The PDK used here is ASAP7 with modified .lib files: the timing, capacitance and power values were changed, while the .lef, .gds and wire RC files are unchanged. All results below are for the modified .lib, and differ from what the original PDK gives.

File: config.mk
export PLATFORM = asap7
export DESIGN_NAME = gb_cpu_mcycle_sequencer
export DESIGN_NICKNAME = d
export VERILOG_FILES = /design/src/rtl/gb_cpu_mcycle_sequencer.sv
export SDC_FILE = /design/constraint.sdc
export NUM_CORES = 1
export LEC_CHECK = 0
export BC_NLDM_LIB_FILES = /design/modified/asap7sc7p5t_AO_RVT_FF_nldm_211120.lib /design/modified/asap7sc7p5t_INVBUF_RVT_FF_nldm_220122.lib /design/modified/asap7sc7p5t_OA_RVT_FF_nldm_211120.lib /design/modified/asap7sc7p5t_SIMPLE_RVT_FF_nldm_211120.lib /design/modified/asap7sc7p5t_SEQ_RVT_FF_nldm_220123.lib
export BUFFER_PORTS_ARGS = -buffer_cell BUFx4_ASAP7_75t_R
export CAP_MARGIN = 20
export CORE_MARGIN = 1
export CORE_UTILIZATION = 40
export CORNER = BC
export CTS_BUF_LIST = BUFx8_ASAP7_75t_R
export DETAILED_ROUTE_END_ITERATION = 8
export GPL_TIMING_DRIVEN = 1
export SYNTH_ARGS = -nofsm -noshare
export SYNTH_HDL_FRONTEND = slang
export SYNTH_SLANG_ARGS = --single-unit
File: constraint.sdc
# times in ps, capacitances in fF
create_clock -name clk -period 1330 [get_ports clk]
set_input_delay 66.5 -clock clk [delete_from_list [all_inputs] [get_ports clk]]
set_output_delay 66.5 -clock clk [all_outputs]
set_load 3 [all_outputs]
File: src/rtl/gb_cpu_mcycle_sequencer.sv
// ---------------------------------------------------------------------------
// gb_cpu_mcycle_sequencer
//
// Instruction register and T-cycle/M-cycle timing for a Game Boy style core.
// It walks the decoder's M-cycle schedule and shortens a conditional
// instruction when its condition turns out false. It also handles the 0xCB
// prefix fetch, the opcode fetch that overlaps each instruction's last
// M-cycle, and HALT/wake.
//
// Ports:
//   clk                 system clock, one T-cycle per period
//   reset               synchronous, active-high
//   data_in[7:0]        memory read bus, valid at T3 of a fetch M-cycle
//   sched_len[2:0]      M-cycle count of the current opcode (condition true)
//   sched_cond_mcycle   M-cycle whose T3 samples cond_met (0 = unconditional)
//   sched_short_len     M-cycle count when the condition is false
//   cond_met            flag-condition result from execute
//   halt_req            execute requests HALT (sampled at the last T3)
//   wake                interrupt pending
//   opcode[7:0]         instruction register, to decoder
//   cb_prefix           opcode is 0xCB-prefixed, to decoder
//   m_cycle[2:0]        M-cycle index within the instruction
//   t_cycle[1:0]        T-cycle within the M-cycle
//   fetch               this M-cycle ends with an opcode fetch
//   instr_done          one-clk pulse at T3 of the last M-cycle
//   halted              core is in HALT
// ---------------------------------------------------------------------------
module gb_cpu_mcycle_sequencer #(
    parameter int MAX_MCYCLES   = 6,
    parameter int TCYCLES_PER_M = 4   // must fit the 2-bit t_cycle counter
) (
    input  logic       clk,
    input  logic       reset,
    input  logic [7:0] data_in,
    input  logic [2:0] sched_len,
    input  logic [2:0] sched_cond_mcycle,
    input  logic [2:0] sched_short_len,
    input  logic       cond_met,
    input  logic       halt_req,
    input  logic       wake,
    output logic [7:0] opcode,
    output logic       cb_prefix,
    output logic [2:0] m_cycle,
    output logic [1:0] t_cycle,
    output logic       fetch,
    output logic       instr_done,
    output logic       halted
);

    typedef enum logic [1:0] {
        ST_RUN,
        ST_PREFIX,
        ST_HALT,
        ST_WAKE
    } state_e;

    localparam logic [1:0] T_LAST = 2'(TCYCLES_PER_M - 1);
    localparam logic [3:0] MAX_L  = 4'(MAX_MCYCLES);
    localparam logic [7:0] CB_OP  = 8'hCB;

    state_e     state_q, state_d;
    logic [7:0] opcode_q, opcode_d;
    logic       cb_prefix_q, cb_prefix_d;
    logic [2:0] m_cycle_q, m_cycle_d;
    logic [1:0] t_cycle_q, t_cycle_d;
    logic       cond_fail_q, cond_fail_d;
    logic       halted_q, halted_d;

    logic [3:0] len_base;
    logic [3:0] short_floor;
    logic [3:0] len_short;
    logic [3:0] len_eff;
    logic       last_m;
    logic       t3;
    logic       fetch_c;
    logic       halt_entry;

    // Effective instruction length. Widened to 4 bits so that cond+2 and the
    // comparison against MAX_MCYCLES never wrap.
    always_comb begin
        len_base    = {1'b0, sched_len};
        short_floor = {1'b0, sched_cond_mcycle} + 4'd2;
        len_short   = {1'b0, sched_short_len};
        if (len_base == 4'd0 || len_base > MAX_L) begin
            len_base = 4'd1;
        end
        // A failed condition can never end the instruction before the
        // M-cycle following the one that sampled it.
        if (len_short < short_floor) begin
            len_short = short_floor;
        end
        if (len_short > MAX_L) begin
            len_short = MAX_L;
        end
        len_eff = cond_fail_q ? len_short : len_base;
        last_m  = ({1'b0, m_cycle_q} == (len_eff - 4'd1));
        t3      = (t_cycle_q == T_LAST);
    end

    always_comb begin
        fetch_c = 1'b0;
        case (state_q)
            ST_RUN:    fetch_c = last_m;
            ST_PREFIX: fetch_c = 1'b1;
            ST_WAKE:   fetch_c = 1'b1;
            default:   fetch_c = 1'b0;
        endcase
        // A pending interrupt at the same T3 cancels the HALT request.
        halt_entry = (state_q == ST_RUN) && last_m && t3 && halt_req && !wake;
    end

    always_comb begin
        state_d     = state_q;
        opcode_d    = opcode_q;
        cb_prefix_d = cb_prefix_q;
        m_cycle_d   = m_cycle_q;
        cond_fail_d = cond_fail_q;
        halted_d    = halted_q;
        t_cycle_d   = t3 ? 2'd0 : t_cycle_q + 2'd1;

        if (t3) begin
            if (fetch_c) begin
                m_cycle_d   = 3'd0;
                cond_fail_d = 1'b0;
                if (halt_entry) begin
                    // The fetched byte is discarded; opcode stays as-is.
                    state_d  = ST_HALT;
                    halted_d = 1'b1;
                end else begin
                    opcode_d = data_in;
                    if (state_q == ST_PREFIX) begin
                        // Second byte of a CB instruction, even another 0xCB.
                        cb_prefix_d = 1'b1;
                        state_d     = ST_RUN;
                    end else if (data_in == CB_OP) begin
                        cb_prefix_d = 1'b0;
                        state_d     = ST_PREFIX;
                    end else begin
                        cb_prefix_d = 1'b0;
                        state_d     = ST_RUN;
                    end
                end
            end else if (state_q == ST_HALT) begin
                m_cycle_d = 3'd0;
                if (wake) begin
                    state_d  = ST_WAKE;
                    halted_d = 1'b0;
                end
            end else begin
                m_cycle_d = m_cycle_q + 3'd1;
                if (sched_cond_mcycle != 3'd0 && m_cycle_q == sched_cond_mcycle
                        && !cond_met) begin
                    cond_fail_d = 1'b1;
                end
            end
        end
    end

    always_ff @(posedge clk) begin
        if (reset) begin
            state_q     <= ST_RUN;
            opcode_q    <= 8'h00;
            cb_prefix_q <= 1'b0;
            m_cycle_q   <= 3'd0;
            t_cycle_q   <= 2'd0;
            cond_fail_q <= 1'b0;
            halted_q    <= 1'b0;
        end else begin
            state_q     <= state_d;
            opcode_q    <= opcode_d;
            cb_prefix_q <= cb_prefix_d;
            m_cycle_q   <= m_cycle_d;
            t_cycle_q   <= t_cycle_d;
            cond_fail_q <= cond_fail_d;
            halted_q    <= halted_d;
        end
    end

    assign opcode     = opcode_q;
    assign cb_prefix  = cb_prefix_q;
    assign m_cycle    = m_cycle_q;
    assign t_cycle    = t_cycle_q;
    assign fetch      = fetch_c;
    assign instr_done = fetch_c && t3;
    assign halted     = halted_q;

endmodule

File: asap7_excerpts/config.mk
# From asap7/config.mk (excerpt)
# The design's config.mk overrides what is set with ?=.
export DONT_USE_CELLS          = *x1p*_ASAP7* *xp*_ASAP7*
export DONT_USE_CELLS          += SDF* ICG*
export IO_PLACER_H             ?= M4
export IO_PLACER_V             ?= M5
export PLACE_DENSITY ?= 0.60
export MIN_ROUTING_LAYER       ?= M2
export MIN_CLK_ROUTING_LAYER   ?= M4
export MAX_ROUTING_LAYER       ?= M7
File: asap7_excerpts/tech.lef
# From asap7/lef/asap7_tech_1x_201209.lef (excerpt)
LAYER M2
  TYPE ROUTING ;
  DIRECTION HORIZONTAL ;
  WIDTH 0.018 ;
  PITCH 0.045 0.036 ;
END M2
LAYER M3
  TYPE ROUTING ;
  DIRECTION VERTICAL ;
  PITCH 0.036 ;
  WIDTH 0.018 ;
END M3
LAYER M4
  TYPE ROUTING ;
  DIRECTION HORIZONTAL ;
  PITCH 0.048 ;
  WIDTH 0.024 ;
END M4
LAYER M5
  TYPE ROUTING ;
  DIRECTION VERTICAL ;
  PITCH 0.048 ;
  WIDTH 0.024 ;
END M5
LAYER M6
  TYPE ROUTING ;
  DIRECTION HORIZONTAL ;
  PITCH 0.064 ;
  WIDTH 0.032 ;
END M6
LAYER M7
  TYPE ROUTING ;
  DIRECTION VERTICAL ;
  PITCH 0.064 ;
  WIDTH 0.032 ;
  TYPE ROUTING ;
  DIRECTION VERTICAL ;
END M7
# From asap7/lef/asap7sc7p5t_28_R_1x_220121a.lef (excerpt)
SITE asap7sc7p5t
  CLASS CORE ;
  SIZE 0.054 BY 0.270 ;
END asap7sc7p5t
File: asap7_excerpts/setRC.tcl
# From asap7/setRC.tcl (excerpt)
# kohm/um and fF/um, for estimates until the routed wires are extracted.
set_layer_rc -layer M2 -resistance 4.62311E-02 -capacitance 1.84542E-01
set_layer_rc -layer M3 -resistance 3.63251E-02 -capacitance 1.53955E-01
set_layer_rc -layer M4 -resistance 2.03083E-02 -capacitance 1.89434E-01
set_layer_rc -layer M5 -resistance 1.93005E-02 -capacitance 1.71593E-01
set_layer_rc -layer M6 -resistance 1.18619E-02 -capacitance 1.76146E-01
set_layer_rc -layer M7 -resistance 1.25311E-02 -capacitance 1.47030E-01
set_wire_rc -signal -resistance 3.23151E-02 -capacitance 1.73323E-01
set_wire_rc -clock -resistance 5.13971E-02 -capacitance 1.44549E-01
File: asap7_excerpts/modified/cells.lib
/* modified .lib: these are not the original PDK's values */
/* An excerpt, not the whole library; the values are the modified ones that the flow read. It holds,
   for a selection of cell families, the type with the most total area after synthesis. It also
   covers part of the worst setup path after layout. Some of that path's arcs have their delay
   table, with only the index points near the path's slews and loads. Of an arc's conditions, only
   those that set its delay on the path are kept. Further tables are examples, with their first few
   index points only. All files have the units and conditions of the first. Everything else is left
   out. */
/* /design/modified/asap7sc7p5t_AO_RVT_FF_nldm_211120.lib (modified) */
library (asap7sc7p5t_AO_RVT_FF_nldm_211120) {
  delay_model : table_lookup;
  capacitive_load_unit (1,ff);
  leakage_power_unit : "1pW";
  time_unit : "1ps";
  voltage_unit : "1V";
  nom_voltage : 0.77;
  lu_table_template (delay_template_7x7_x1) {
    variable_1 : input_net_transition;
    variable_2 : total_output_net_capacitance;
  }
  power_lut_template (power_template_7x7_x1) {
    variable_1 : input_transition_time;
    variable_2 : total_output_net_capacitance;
  }
  cell (AO32x1_ASAP7_75t_R) {
    area : 0.11664;
    pin (Y) {
      direction : output;
      function : "(A1 * A2 * A3) + (B1 * B2)";
      max_capacitance : 46.08;
      timing () {
        related_pin : "B2";
        timing_sense : positive_unate;
        timing_type : combinational;
        when : "(A1 * A2 * !A3 * B1)";
        cell_fall (delay_template_7x7_x1) {
          index_1 ("10, 20, 40");
          index_2 ("1.44, 2.88");
          values ( \
            "47.7143, 55.6047", \
            "53.7045, 61.6337", \
            "64.9632, 73.1704" \
          );
        }
      }
    }
    pin (A1) {
      direction : input;
      capacitance : 0.539255;
    }
    pin (A2) {
      direction : input;
      capacitance : 0.455645;
    }
    pin (A3) {
      direction : input;
      capacitance : 0.501925;
    }
    pin (B1) {
      direction : input;
      capacitance : 0.471332;
    }
    pin (B2) {
      direction : input;
      capacitance : 0.429796;
    }
  }
  cell (AO33x2_ASAP7_75t_R) {
    area : 0.1458;
    leakage_power () {
      value : 215.226;
    }
    pin (Y) {
      direction : output;
      function : "(A1 * A2 * A3) + (B1 * B2 * B3)";
      max_capacitance : 92.16;
      internal_power () {
        related_pin : "B3";
        when : "(!A1 * !A2 * !A3 * B1 * B2)";
        rise_power (power_template_7x7_x1) {
          index_1 ("5, 10, 20");
          index_2 ("1.44, 2.88");
          values ( \
            "0.241613, 0.247405", \
            "0.23768, 0.243153", \
            "0.233447, 0.235163" \
          );
        }
      }
    }
    pin (A1) {
      direction : input;
      capacitance : 0.529476;
    }
    pin (A2) {
      direction : input;
      capacitance : 0.467026;
    }
    pin (A3) {
      direction : input;
      capacitance : 0.49944;
    }
    pin (B1) {
      direction : input;
      capacitance : 0.56198;
    }
    pin (B2) {
      direction : input;
      capacitance : 0.505459;
    }
    pin (B3) {
      direction : input;
      capacitance : 0.5262;
    }
  }
}
/* /design/modified/asap7sc7p5t_INVBUF_RVT_FF_nldm_220122.lib (modified) */
library (asap7sc7p5t_INVBUF_RVT_FF_nldm_211120) {
  lu_table_template (delay_template_7x7_x1) {
    variable_1 : input_net_transition;
    variable_2 : total_output_net_capacitance;
  }
  cell (BUFx2_ASAP7_75t_R) {
    area : 0.0729;
    leakage_power () {
      value : 114.812;
    }
    pin (Y) {
      direction : output;
      function : "A";
      max_capacitance : 92.16;
    }
    pin (A) {
      direction : input;
      capacitance : 0.519338;
    }
  }
  cell (BUFx4_ASAP7_75t_R) {
    area : 0.10206;
    pin (Y) {
      direction : output;
      function : "A";
      max_capacitance : 184.32;
      timing () {
        related_pin : "A";
        timing_sense : positive_unate;
        timing_type : combinational;
        cell_rise (delay_template_7x7_x1) {
          index_1 ("10, 20, 40");
          index_2 ("2.88, 5.76");
          values ( \
            "25.5357, 29.1136", \
            "29.6183, 33.0834", \
            "36.4027, 39.9236" \
          );
        }
      }
    }
    pin (A) {
      direction : input;
      capacitance : 0.523769;
    }
  }
  cell (INVx1_ASAP7_75t_R) {
    area : 0.04374;
    leakage_power () {
      value : 80.8882;
    }
    pin (Y) {
      direction : output;
      function : "!A";
      max_capacitance : 46.08;
      timing () {
        related_pin : "A";
        timing_sense : negative_unate;
        timing_type : combinational;
        cell_rise (delay_template_7x7_x1) {
          index_1 ("5, 10, 20");
          index_2 ("0.72, 1.44, 2.88");
          values ( \
            "6.58952, 9.09509, 14.0014", \
            "8.46473, 11.2287, 16.1129", \
            "11.1185, 14.7899, 20.5751" \
          );
        }
      }
    }
    pin (A) {
      direction : input;
      capacitance : 0.711065;
    }
  }
}
/* /design/modified/asap7sc7p5t_OA_RVT_FF_nldm_211120.lib (modified) */
library (asap7sc7p5t_OA_RVT_FF_nldm_211120) {
  lu_table_template (delay_template_7x7_x1) {
    variable_1 : input_net_transition;
    variable_2 : total_output_net_capacitance;
  }
  cell (OA21x2_ASAP7_75t_R) {
    area : 0.10206;
    leakage_power () {
      value : 230.866;
    }
    pin (Y) {
      direction : output;
      function : "(A1 * B) + (A2 * B)";
      max_capacitance : 92.16;
      timing () {
        related_pin : "A1";
        timing_sense : positive_unate;
        timing_type : combinational;
        cell_rise (delay_template_7x7_x1) {
          index_1 ("5, 10, 20");
          index_2 ("1.44, 2.88");
          values ( \
            "29.9822, 34.8333", \
            "32.7837, 37.636", \
            "38.155, 42.9573" \
          );
        }
      }
    }
    pin (A1) {
      direction : input;
      capacitance : 0.649275;
    }
    pin (A2) {
      direction : input;
      capacitance : 0.680915;
    }
    pin (B) {
      direction : input;
      capacitance : 0.668137;
    }
  }
}
/* /design/modified/asap7sc7p5t_SIMPLE_RVT_FF_nldm_211120.lib (modified) */
library (asap7sc7p5t_SIMPLE_RVT_FF_nldm_250407) {
  lu_table_template (delay_template_7x7) {
    variable_1 : input_net_transition;
    variable_2 : total_output_net_capacitance;
  }
  power_lut_template (power_template_7x7) {
    variable_1 : input_transition_time;
    variable_2 : total_output_net_capacitance;
  }
  cell (AND2x2_ASAP7_75t_R) {
    area : 0.08748;
    cell_leakage_power : 117.892;
    leakage_power () {
      value : 117.892;
    }
    pin (Y) {
      direction : output;
      function : "(A * B)";
      max_capacitance : 92.16;
      timing () {
        related_pin : "A";
        timing_sense : positive_unate;
        timing_type : combinational;
        cell_rise (delay_template_7x7) {
          index_1 ("40, 80");
          index_2 ("1.44, 2.88, 5.76");
          values ( \
            "39.7924, 44.9342, 53.7626", \
            "46.5698, 51.878, 60.8344" \
          );
        }
      }
      timing () {
        related_pin : "B";
        timing_sense : positive_unate;
        timing_type : combinational;
        cell_fall (delay_template_7x7) {
          index_1 ("20, 40");
          index_2 ("1.44, 2.88, 5.76");
          values ( \
            "37.5392, 41.9954, 49.6768", \
            "47.1592, 51.8972, 59.7726" \
          );
        }
      }
      internal_power () {
        related_pin : "B";
        rise_power (power_template_7x7) {
          index_1 ("5, 10");
          index_2 ("1.44, 2.88");
          values ( \
            "0.513952, 0.531115", \
            "0.50618, 0.521182" \
          );
        }
      }
    }
    pin (A) {
      direction : input;
      capacitance : 0.508974;
    }
    pin (B) {
      direction : input;
      capacitance : 0.51931;
    }
  }
  cell (NAND2x1_ASAP7_75t_R) {
    area : 0.08748;
    cell_leakage_power : 101.502;
    leakage_power () {
      value : 101.502;
    }
    pin (Y) {
      direction : output;
      function : "(!A) + (!B)";
      max_capacitance : 46.08;
      timing () {
        related_pin : "B";
        timing_sense : negative_unate;
        timing_type : combinational;
        cell_rise (delay_template_7x7) {
          index_1 ("40, 80");
          index_2 ("0.72, 1.44");
          values ( \
            "21.8607, 27.8636", \
            "29.9293, 37.8335" \
          );
        }
      }
    }
    pin (A) {
      direction : input;
      capacitance : 0.884764;
    }
    pin (B) {
      direction : input;
      capacitance : 0.886051;
    }
  }
  cell (NOR2x1_ASAP7_75t_R) {
    area : 0.08748;
    cell_leakage_power : 78.4427;
    leakage_power () {
      value : 78.4427;
    }
    pin (Y) {
      direction : output;
      function : "(!A * !B)";
      max_capacitance : 46.08;
      timing () {
        related_pin : "A";
        timing_sense : negative_unate;
        timing_type : combinational;
        cell_rise (delay_template_7x7) {
          index_1 ("5, 10, 20");
          index_2 ("0.72, 1.44");
          values ( \
            "13.8661, 17.7267", \
            "16.3568, 20.3406", \
            "19.5656, 24.3153" \
          );
        }
      }
    }
    pin (A) {
      direction : input;
      capacitance : 0.860658;
    }
    pin (B) {
      direction : input;
      capacitance : 0.87231;
    }
  }
  cell (OR3x1_ASAP7_75t_R) {
    area : 0.08748;
    cell_leakage_power : 115.035;
    leakage_power () {
      value : 115.035;
    }
    pin (Y) {
      direction : output;
      function : "(A) + (B) + (C)";
      max_capacitance : 46.08;
    }
    pin (A) {
      direction : input;
      capacitance : 0.647158;
    }
    pin (B) {
      direction : input;
      capacitance : 0.607055;
    }
    pin (C) {
      direction : input;
      capacitance : 0.639805;
    }
  }
  cell (OR4x2_ASAP7_75t_R) {
    area : 0.11664;
    pin (Y) {
      direction : output;
      function : "(A) + (B) + (C) + (D)";
      max_capacitance : 92.16;
      timing () {
        related_pin : "A";
        timing_sense : positive_unate;
        timing_type : combinational;
        cell_fall (delay_template_7x7) {
          index_1 ("40, 80, 160");
          index_2 ("1.44, 2.88");
          values ( \
            "73.2468, 79.6975", \
            "90.6159, 97.2", \
            "116.848, 123.62" \
          );
        }
      }
    }
    pin (A) {
      direction : input;
      capacitance : 0.650383;
    }
    pin (B) {
      direction : input;
      capacitance : 0.60783;
    }
    pin (C) {
      direction : input;
      capacitance : 0.605566;
    }
    pin (D) {
      direction : input;
      capacitance : 0.623418;
    }
  }
  cell (XNOR2x2_ASAP7_75t_R) {
    area : 0.16038;
    cell_leakage_power : 317.992;
    leakage_power () {
      value : 317.992;
    }
    pin (Y) {
      direction : output;
      function : "(A * B) + (!A * !B)";
      max_capacitance : 92.16;
      timing () {
        related_pin : "A";
        timing_sense : non_unate;
        timing_type : combinational;
        cell_rise (delay_template_7x7) {
          index_1 ("5, 10");
          index_2 ("1.44, 2.88, 5.76");
          values ( \
            "26.7485, 29.6735, 34.9248", \
            "28.239, 31.1709, 36.417" \
          );
        }
      }
    }
    pin (A) {
      direction : input;
      capacitance : 0.876614;
    }
    pin (B) {
      direction : input;
      capacitance : 0.821615;
    }
  }
}
/* /design/modified/asap7sc7p5t_SEQ_RVT_FF_nldm_220123.lib (modified) */
library (asap7sc7p5t_SEQ_RVT_FF_nldm_220123) {
  lu_table_template (delay_template_7x7) {
    variable_1 : input_net_transition;
    variable_2 : total_output_net_capacitance;
  }
  power_lut_template (passive_power_template_7x1) {
    variable_1 : input_transition_time;
  }
  cell (DFFHQNx1_ASAP7_75t_R) {
    area : 0.2916;
    leakage_power () {
      value : 227.554;
    }
    pin (QN) {
      direction : output;
      function : "IQN";
      max_capacitance : 46.08;
      timing () {
        related_pin : "CLK";
        timing_sense : non_unate;
        timing_type : rising_edge;
        cell_fall (delay_template_7x7) {
          index_1 ("10, 20, 40");
          index_2 ("2.88, 5.76");
          values ( \
            "71.9686, 86.7632", \
            "76.4942, 91.2936", \
            "83.0404, 97.8395" \
          );
        }
      }
    }
    pin (CLK) {
      direction : input;
      capacitance : 0.50635;
      internal_power () {
        when : "(!D * !QN)";
        fall_power (passive_power_template_7x1) {
          index_1 ("5, 10");
          values ( \
            "0.664244, 0.658882" \
          );
        }
      }
    }
    pin (D) {
      direction : input;
      capacitance : 0.602709;
    }
    ff (IQN,IQNN) {
      clocked_on : "CLK";
      next_state : "!D";
    }
  }
}
# results with the modified .lib
# ---- Yosys cells after proc, flatten, opt, wreduce, memory -nomap -nowiden
# Cells that the tools add are included.
dict set report word_totals {
  regBits 18
  latchBits 0
  ramBits 0
  rom_bits 0
  in_bits 22
  out_inout_bits 17
  elab_cells 67
  n_memories 0
}
dict set report classes {
  add_sub_neg 4
  mul 0
  div 0
  magnitude_cmp 3
  eq_ne 9
  n_shift 0
  n_mux 21
  n_bitwise 1
  reduce_logical 22
}
# op n
set ops {}
lappend ops {{2-to-1 mux 4 bit} 3}
lappend ops {{2-to-1 mux 1 bit} 10}
lappend ops {{2-to-1 mux 3 bit} 3}
lappend ops {{AND reduction 3 bit} 3}
lappend ops {{equality test 8 bit (second input constant)} 1}
lappend ops {{2-to-1 mux 2 bit} 4}
lappend ops {{logical AND 1 bit} 7}
lappend ops {{equality test 2 bit (second input constant)} 3}
lappend ops {{nonzero test 2 bit} 3}
lappend ops {{adder 3 x 2 -> 4 bit (second input constant)} 1}
lappend ops {{equality test 3 x 4 -> 1 bit} 1}
lappend ops {{> comparator 4 x 3 -> 1 bit (second input constant)} 1}
lappend ops {{less-than comparator 3 x 4 -> 1 bit} 1}
lappend ops {{AND reduction 4 bit} 1}
lappend ops {{OR reduction 2 bit} 2}
lappend ops {{subtractor 4 x 1 -> 4 bit (second input constant)} 1}
lappend ops {{adder 3 x 1 -> 3 bit (second input constant)} 1}
lappend ops {{equality test 3 bit} 1}
lappend ops {{> comparator 3 bit (second input constant)} 1}
lappend ops {{logical NOT 3 bit} 1}
lappend ops {{nonzero test 3 bit} 1}
lappend ops {{adder 2 x 1 -> 2 bit (second input constant)} 1}
lappend ops {{equality test 2 x 1 -> 1 bit (second input constant)} 1}
lappend ops {{logical NOT 1 bit} 2}
lappend ops {{other kinds (6)} 6}

# ---- Longest topological paths before layout
dict set report logic_depth {
  word_depth 14
  depth_mapped 8
  ltp_nobuf 8
}

# ---- Least setup slack after synthesis
# No wires, ideal clock.
dict set report synth_path {
  path_type {input-to-output}
  from {input sched_short_len[2]}
  to {output instr_done}
  t_arrival_ps 438.1
  required_time_ps 1263.5
  setup_slack_ps 825.4
  path_stages 8
  n_path_buf 0
  path_cell_list {AND2x4 > OR4x2 > AND4x1 > AO21x2 > OR3x1 > AO22x2 > NAND2x1 > AND2x2}
}
dict set report synth_between {
  elab_chain_cells 9
}
# element line_no
set synth_lines {}
lappend synth_lines {{start: declaration} 37} ;# input logic [2:0] sched_short_len,
lappend synth_lines {{less-than comparator 3 x 4 -> 1 bit} 89} ;# if (len_short < short_floor) begin
lappend synth_lines {{2-to-1 mux 4 bit *} 89}
lappend synth_lines {{> comparator 4 x 3 -> 1 bit} 92} ;# if (len_short > MAX_L) begin
lappend synth_lines {{2-to-1 mux 4 bit *} 92}
lappend synth_lines {{2-to-1 mux 4 bit *} 95} ;# len_eff = cond_fail_q ? len_short : len_base;
lappend synth_lines {{subtractor 4 x 1 -> 4 bit *} 96} ;# last_m = ({1'b0, m_cycle_q} == (len_eff - 4'd1));
lappend synth_lines {{equality test 3 x 4 -> 1 bit *} 96}
lappend synth_lines {{case mux 1 bit (2 select lines) *} 102} ;# case (state_q)
lappend synth_lines {{named net fetch} 45} ;# output logic fetch,
lappend synth_lines {{logical AND 1 bit *} 184} ;# assign instr_done = fetch_c && t3;
lappend synth_lines {{end: declaration} 46} ;# output logic instr_done,
# The timed path passes the listed nets; every way through them passes the cells marked *.

# ---- Worst setup path in the final report
dict set report layout_path {
  from {register cond_fail_q}
  to {output instr_done}
}
dict set report layout_between {
  elab_chain_cells 5
}
# element line_no
set layout_lines {}
lappend layout_lines {{start: declaration} 66} ;# logic cond_fail_q, cond_fail_d;
lappend layout_lines {{start signal: assignment} 174} ;# cond_fail_q <= cond_fail_d;
lappend layout_lines {{2-to-1 mux 4 bit} 95}
lappend layout_lines {{subtractor 4 x 1 -> 4 bit} 96}
lappend layout_lines {{equality test 3 x 4 -> 1 bit} 96}
lappend layout_lines {{case mux 1 bit (2 select lines)} 102}
lappend layout_lines {{logical AND 1 bit} 184}
# Every way passes these cells.

# ---- The excerpt's cells in the synthesized netlist
# cell_type n area_um2
set synth_cell_usage {}
lappend synth_cell_usage {DFFHQNx1 18 5.249}
lappend synth_cell_usage {AND2x2 18 1.575}
lappend synth_cell_usage {AO33x2 10 1.458}
lappend synth_cell_usage {NOR2x1 14 1.225}
lappend synth_cell_usage {INVx1 26 1.137}
lappend synth_cell_usage {XNOR2x2 6 0.962}
lappend synth_cell_usage {OA21x2 8 0.816}
lappend synth_cell_usage {NAND2x1 8 0.700}
lappend synth_cell_usage {OR3x1 6 0.525}
lappend synth_cell_usage {BUFx2 5 0.364}
lappend synth_cell_usage {OR4x2 2 0.233}
lappend synth_cell_usage {AO32x1 1 0.117}
lappend synth_cell_usage {{types not in the excerpt (20)} 44 5.059}
lappend synth_cell_usage {{all cells} 166 19.421}

# ---- Worst setup path after layout, arc by arc
# Loads are pin plus wire capacitance. Wire resistance can move a delay away from a plain table lookup.
dict set report layout_launch {
  path_type {reg-to-output}
  launch_clock_arrival_ps 44.1
}
# cell_type arc edge_in_out wire_delay_in_ps input_slew_ps fanout load_cap_fF cell_delay_ps
set layout_path_arcs {}
lappend layout_path_arcs {DFFHQNx1 {CLK to QN} {rise to fall} 0.0 14.0 4 4.06 79.6}
lappend layout_path_arcs {OR4x2 {A to Y} {fall to fall} 0.6 52.8 3 2.37 83.0}
lappend layout_path_arcs {AND2x2 {B to Y} {fall to fall} 0.1 29.7 1 0.63 39.7}
lappend layout_path_arcs {AO32x1 {B2 to Y} {fall to fall} 0.1 14.0 2 1.63 51.1}
lappend layout_path_arcs {OR4x1 {B to Y} {fall to fall} 0.2 26.1 2 1.31 59.8}
lappend layout_path_arcs {AO22x2 {B1 to Y} {fall to fall} 0.1 26.8 7 6.51 63.1}
lappend layout_path_arcs {NAND2x1 {B to Y} {fall to rise} 0.4 41.3 2 1.19 26.0}
lappend layout_path_arcs {AND2x2 {A to Y} {rise to rise} 0.1 47.9 1 0.59 38.1}
lappend layout_path_arcs {BUFx4 {A to Y} {rise to rise} 0.0 19.8 1 3.22 29.9}
dict set report layout_capture {
  t_arrival_ps 516.1
  required_time_ps 1263.5
  setup_slack_ps 747.4
}

# results with the modified .lib
==> qor.csv <==
stage,metric,value,unit
outcome,status,"complete, no violations",
min_path,min-delay-start,reset,
pwr,p_per_area,2490,nW/µm²
routing,ant_nets,0,
routing,vias,1605,
placement,placed_cell_area,24.4,µm²
routing,wl_m4,28,µm
synthesis,syn-num-nets,188,
timing,maxSlewHeadroom,51.6,%
synthesis,synthCells,166,
clock_network,hold_buffers,0,
routing,m2Wirelength,166,µm
routing,dr.first_iter.drc_count,23,
worst_setup_path,cp-start-kind,flop,
clock_network,cts_buffers,3,
timing,clock_skew,1.09,ps
worst_setup_path,critPathArrivalTime,516,ps
cells_and_area,finalInstanceArea,25.1,µm²
synthesis,synth-seq-cells,18,
timing,rsz0062_at_grt,false,
placement,dp_hpwl,331,µm
routing,drtPass1Iterations,3,
synthesis,synth_top_cell_area_share,27.0,%
worst_setup_path,path_class,flop to primary output,
clock_network,cts.sinks,18,
min_path,holdPathStages,2,
floorplan,start_util,41.6,%
pwr,p_leak,26.8,nW
clock_network,cts_root_buf,BUFx8,
pwr,ir_drop,0.654,mV
synthesis,netlist_top_cells_area,"DFFHQNx1 (27%), AND2x2 (8.1%), AO33x2 (7.5%)",
timing,worstMarginPinSlew,155,ps
timing,drv_slew,0,
synthesis,ys_types,32,
timing,fin_crit_sh,43.8,%
routing,drcViolationCount,0,
worst_setup_path,rrSetupSlack,794,ps
timing,tns,0,ps
synthesis,yosysSeqAreaShare,27.0,%
worst_setup_path,r2r_start,cond_fail_q,
global_routing,busiest_layer,M2,
global_routing,grtUsagem3,12.8,%
clock_network,clockBufferDepth,2,
cells_and_area,antenna_cells,0,
synthesis,async_reset_ff_share,0,%
global_routing,grt_pass1_vias,1587,
cells_and_area,synthToLayoutAreaGrowth,29.2,%
worst_setup_path,r2r_end,cb_prefix,
floorplan,fp.coreArea,46.7,µm²
global_routing,grt_use_m4,1.57,%
floorplan,num_rows,25,
worst_setup_path,r2r_cells,7,
synthesis,postSynthAreaPerCell,0.117,µm²
timing,setup_viol,0,
clock_network,htree_levels,1,
worst_setup_path,critPathRequiredTime,1264,ps
synthesis,synth_top_area_cell,DFFHQNx1,
placement,gp_congestion,0.505,
min_path,hold_path_end,state_q[1],
synthesis,yosys_warnings,1,
global_routing,grt_pass1_wl,681,µm
global_routing,grt_max_degree,18,
global_routing,track_usage,6.78,%
timing,max_clock_freq,1.72,GHz
routing,wl_per_cell,1.66,µm
placement,portBuffers,38,
global_routing,grt_overflow,0,
floorplan,io-pin-count,39,
clock_network,cts_setup_buffers,0,
min_path,min_path_type,input pin to flop,
synthesis,netlist_top_cells_count,"INVx1 (26), AND2x2 (18), DFFHQNx1 (18)",
global_routing,use_m2,15.1,%
synthesis,syn_area,19.4,µm²
worst_setup_path,path_max_fanout,7,
routing,routed_wl,421,µm
cells_and_area,layout.nets,226,
routing,wl_m3,200,µm
clock_network,clk_latency,44,ps
worst_setup_path,end_kind,primary output,
cells_and_area,drive_gt1_share,50.2,%
synthesis,synth.most_common_cell,INVx1,
synthesis,synthFlopType,DFFHQNx1,
floorplan,die_y,8.97,µm
job,drv_cap,0,
timing,hold_violations,0,
cells_and_area,fill_cells,272,
clock_network,clk_pin_slew,14,ps
routing,viasPerCell,6.34,
floorplan,die_w,8.97,µm
timing,finalCriticalPeriod,583,ps
floorplan,dieArea,80.4,µm²
clock_network,cts_tree,built,
cells_and_area,post-route-util,53.8,%
clock_network,ctsResizeCount,0,
[where the power goes]
group / internal, mW / switching, mW / leakage (nW)
combinational: 0.00897 / 0.00607 / 21.6
sequential: 0.0191 / 0.000717 / 4.46
clock: 0.0207 / 0.00679 / 0.804
total: 0.0488 / 0.0136 / 26.8
[state kept, by name (all words and copies together) (netlist names)]
| register | count |
|---|---|
| cb_prefix | 1 |
| cond_fail_q | 1 |
| halted | 1 |
| m_cycle | 3 |
| opcode | 8 |
| state_q | 2 |
| t_cycle | 2 |
[metrics by stage]
step	cells	power (mW)	setup slack (ps)	hold WS, ps
5_1_grt	253	0.0641	732	46.4
6_report	253	0.0624	747	46.7
4_1_cts	253	0.0628	746	45.6
3_5_place_dp	249	0.0356	771	78.3
2_1_floorplan	166	0.0298	825	73.1
3_3_place_gp	249	0.0355	775	75.9
[worst max path at each step]
stage | to | cells after the start | slack (ps) | startpoint
after floorplan | instr_done | 8 | 825 | sched_short_len[2]
after detailed placement | instr_done | 10 | 771 | sched_short_len[2]
after CTS | instr_done | 8 | 746 | cond_fail_q
after global placement | instr_done | 10 | 775 | sched_short_len[2]
final | instr_done | 8 | 747 | cond_fail_q
after global routing | instr_done | 8 | 732 | cond_fail_q
[critical path, cell delays in order, from the launching register on]
cell	delay, ps
DFFHQNx1	80
OR4x2	83
AND2x2	40
AO32x1	51
OR4x1	60
AO22x2	63
NAND2x1	26
AND2x2	38
BUFx4	30
[layer usage]
| layer | vias up | share of wire [%] |
|---|---|---|
| M1 | 658 | - |
| M2 | 831 | 39 |
| M3 | 90 | 48 |
| M4 | 26 | 6.7 |
| M5 | 0 | 6.2 |
| M6 | 0 | 0 |
| M7 | - | 0 |
[logic make-up (layout without fill, tap and decap cells)]
family | count (synthesis) | in the layout | share of synthesized area, %
AND/OR/NAND/NOR | 66 | 66 | 31.8
AO/OA/AOI/OAI | 43 | 43 | 27.3
buffers and inverters | 32 | 69 | 8.03
flip-flops | 18 | 18 | 27.0
XOR/XNOR | 7 | 7 | 5.78
[cell type report]
class | instances | area (µm²) | share of cell area [%]
multi-input combinational | 116 | 12.6 | 50.3
sequential | 18 | 5.25 | 20.9
timing repair buffer | 38 | 3.88 | 15.5
tap | 50 | 1.46 | 5.81
inverter | 27 | 1.20 | 4.76
clock buffer | 4 | 0.700 | 2.79
[layout by cell type (no fill, tap or decap), drive strengths merged]
| master | instances |
|---|---|
| XOR2 | 1 |
| XNOR2 | 6 |
| OA211 | 6 |
| AO221 | 1 |
| AO22 | 1 |
| OA21 | 8 |
| AND2 | 19 |
| NAND2 | 8 |
| DFFHQN | 18 |
| INV | 27 |
| OR4 | 5 |
| AOI211 | 1 |
| OAI21 | 4 |
| OR2 | 3 |
| AOI22 | 1 |
| BUF | 42 |
| NOR2 | 14 |
| AO21 | 5 |
| AOI21 | 4 |
| AND3 | 5 |
| AO33 | 10 |
| NAND3 | 1 |
| AO32 | 1 |
| AND4 | 5 |
| OA31 | 1 |
| OR3 | 6 |
(Power assumes the default switching activity.)
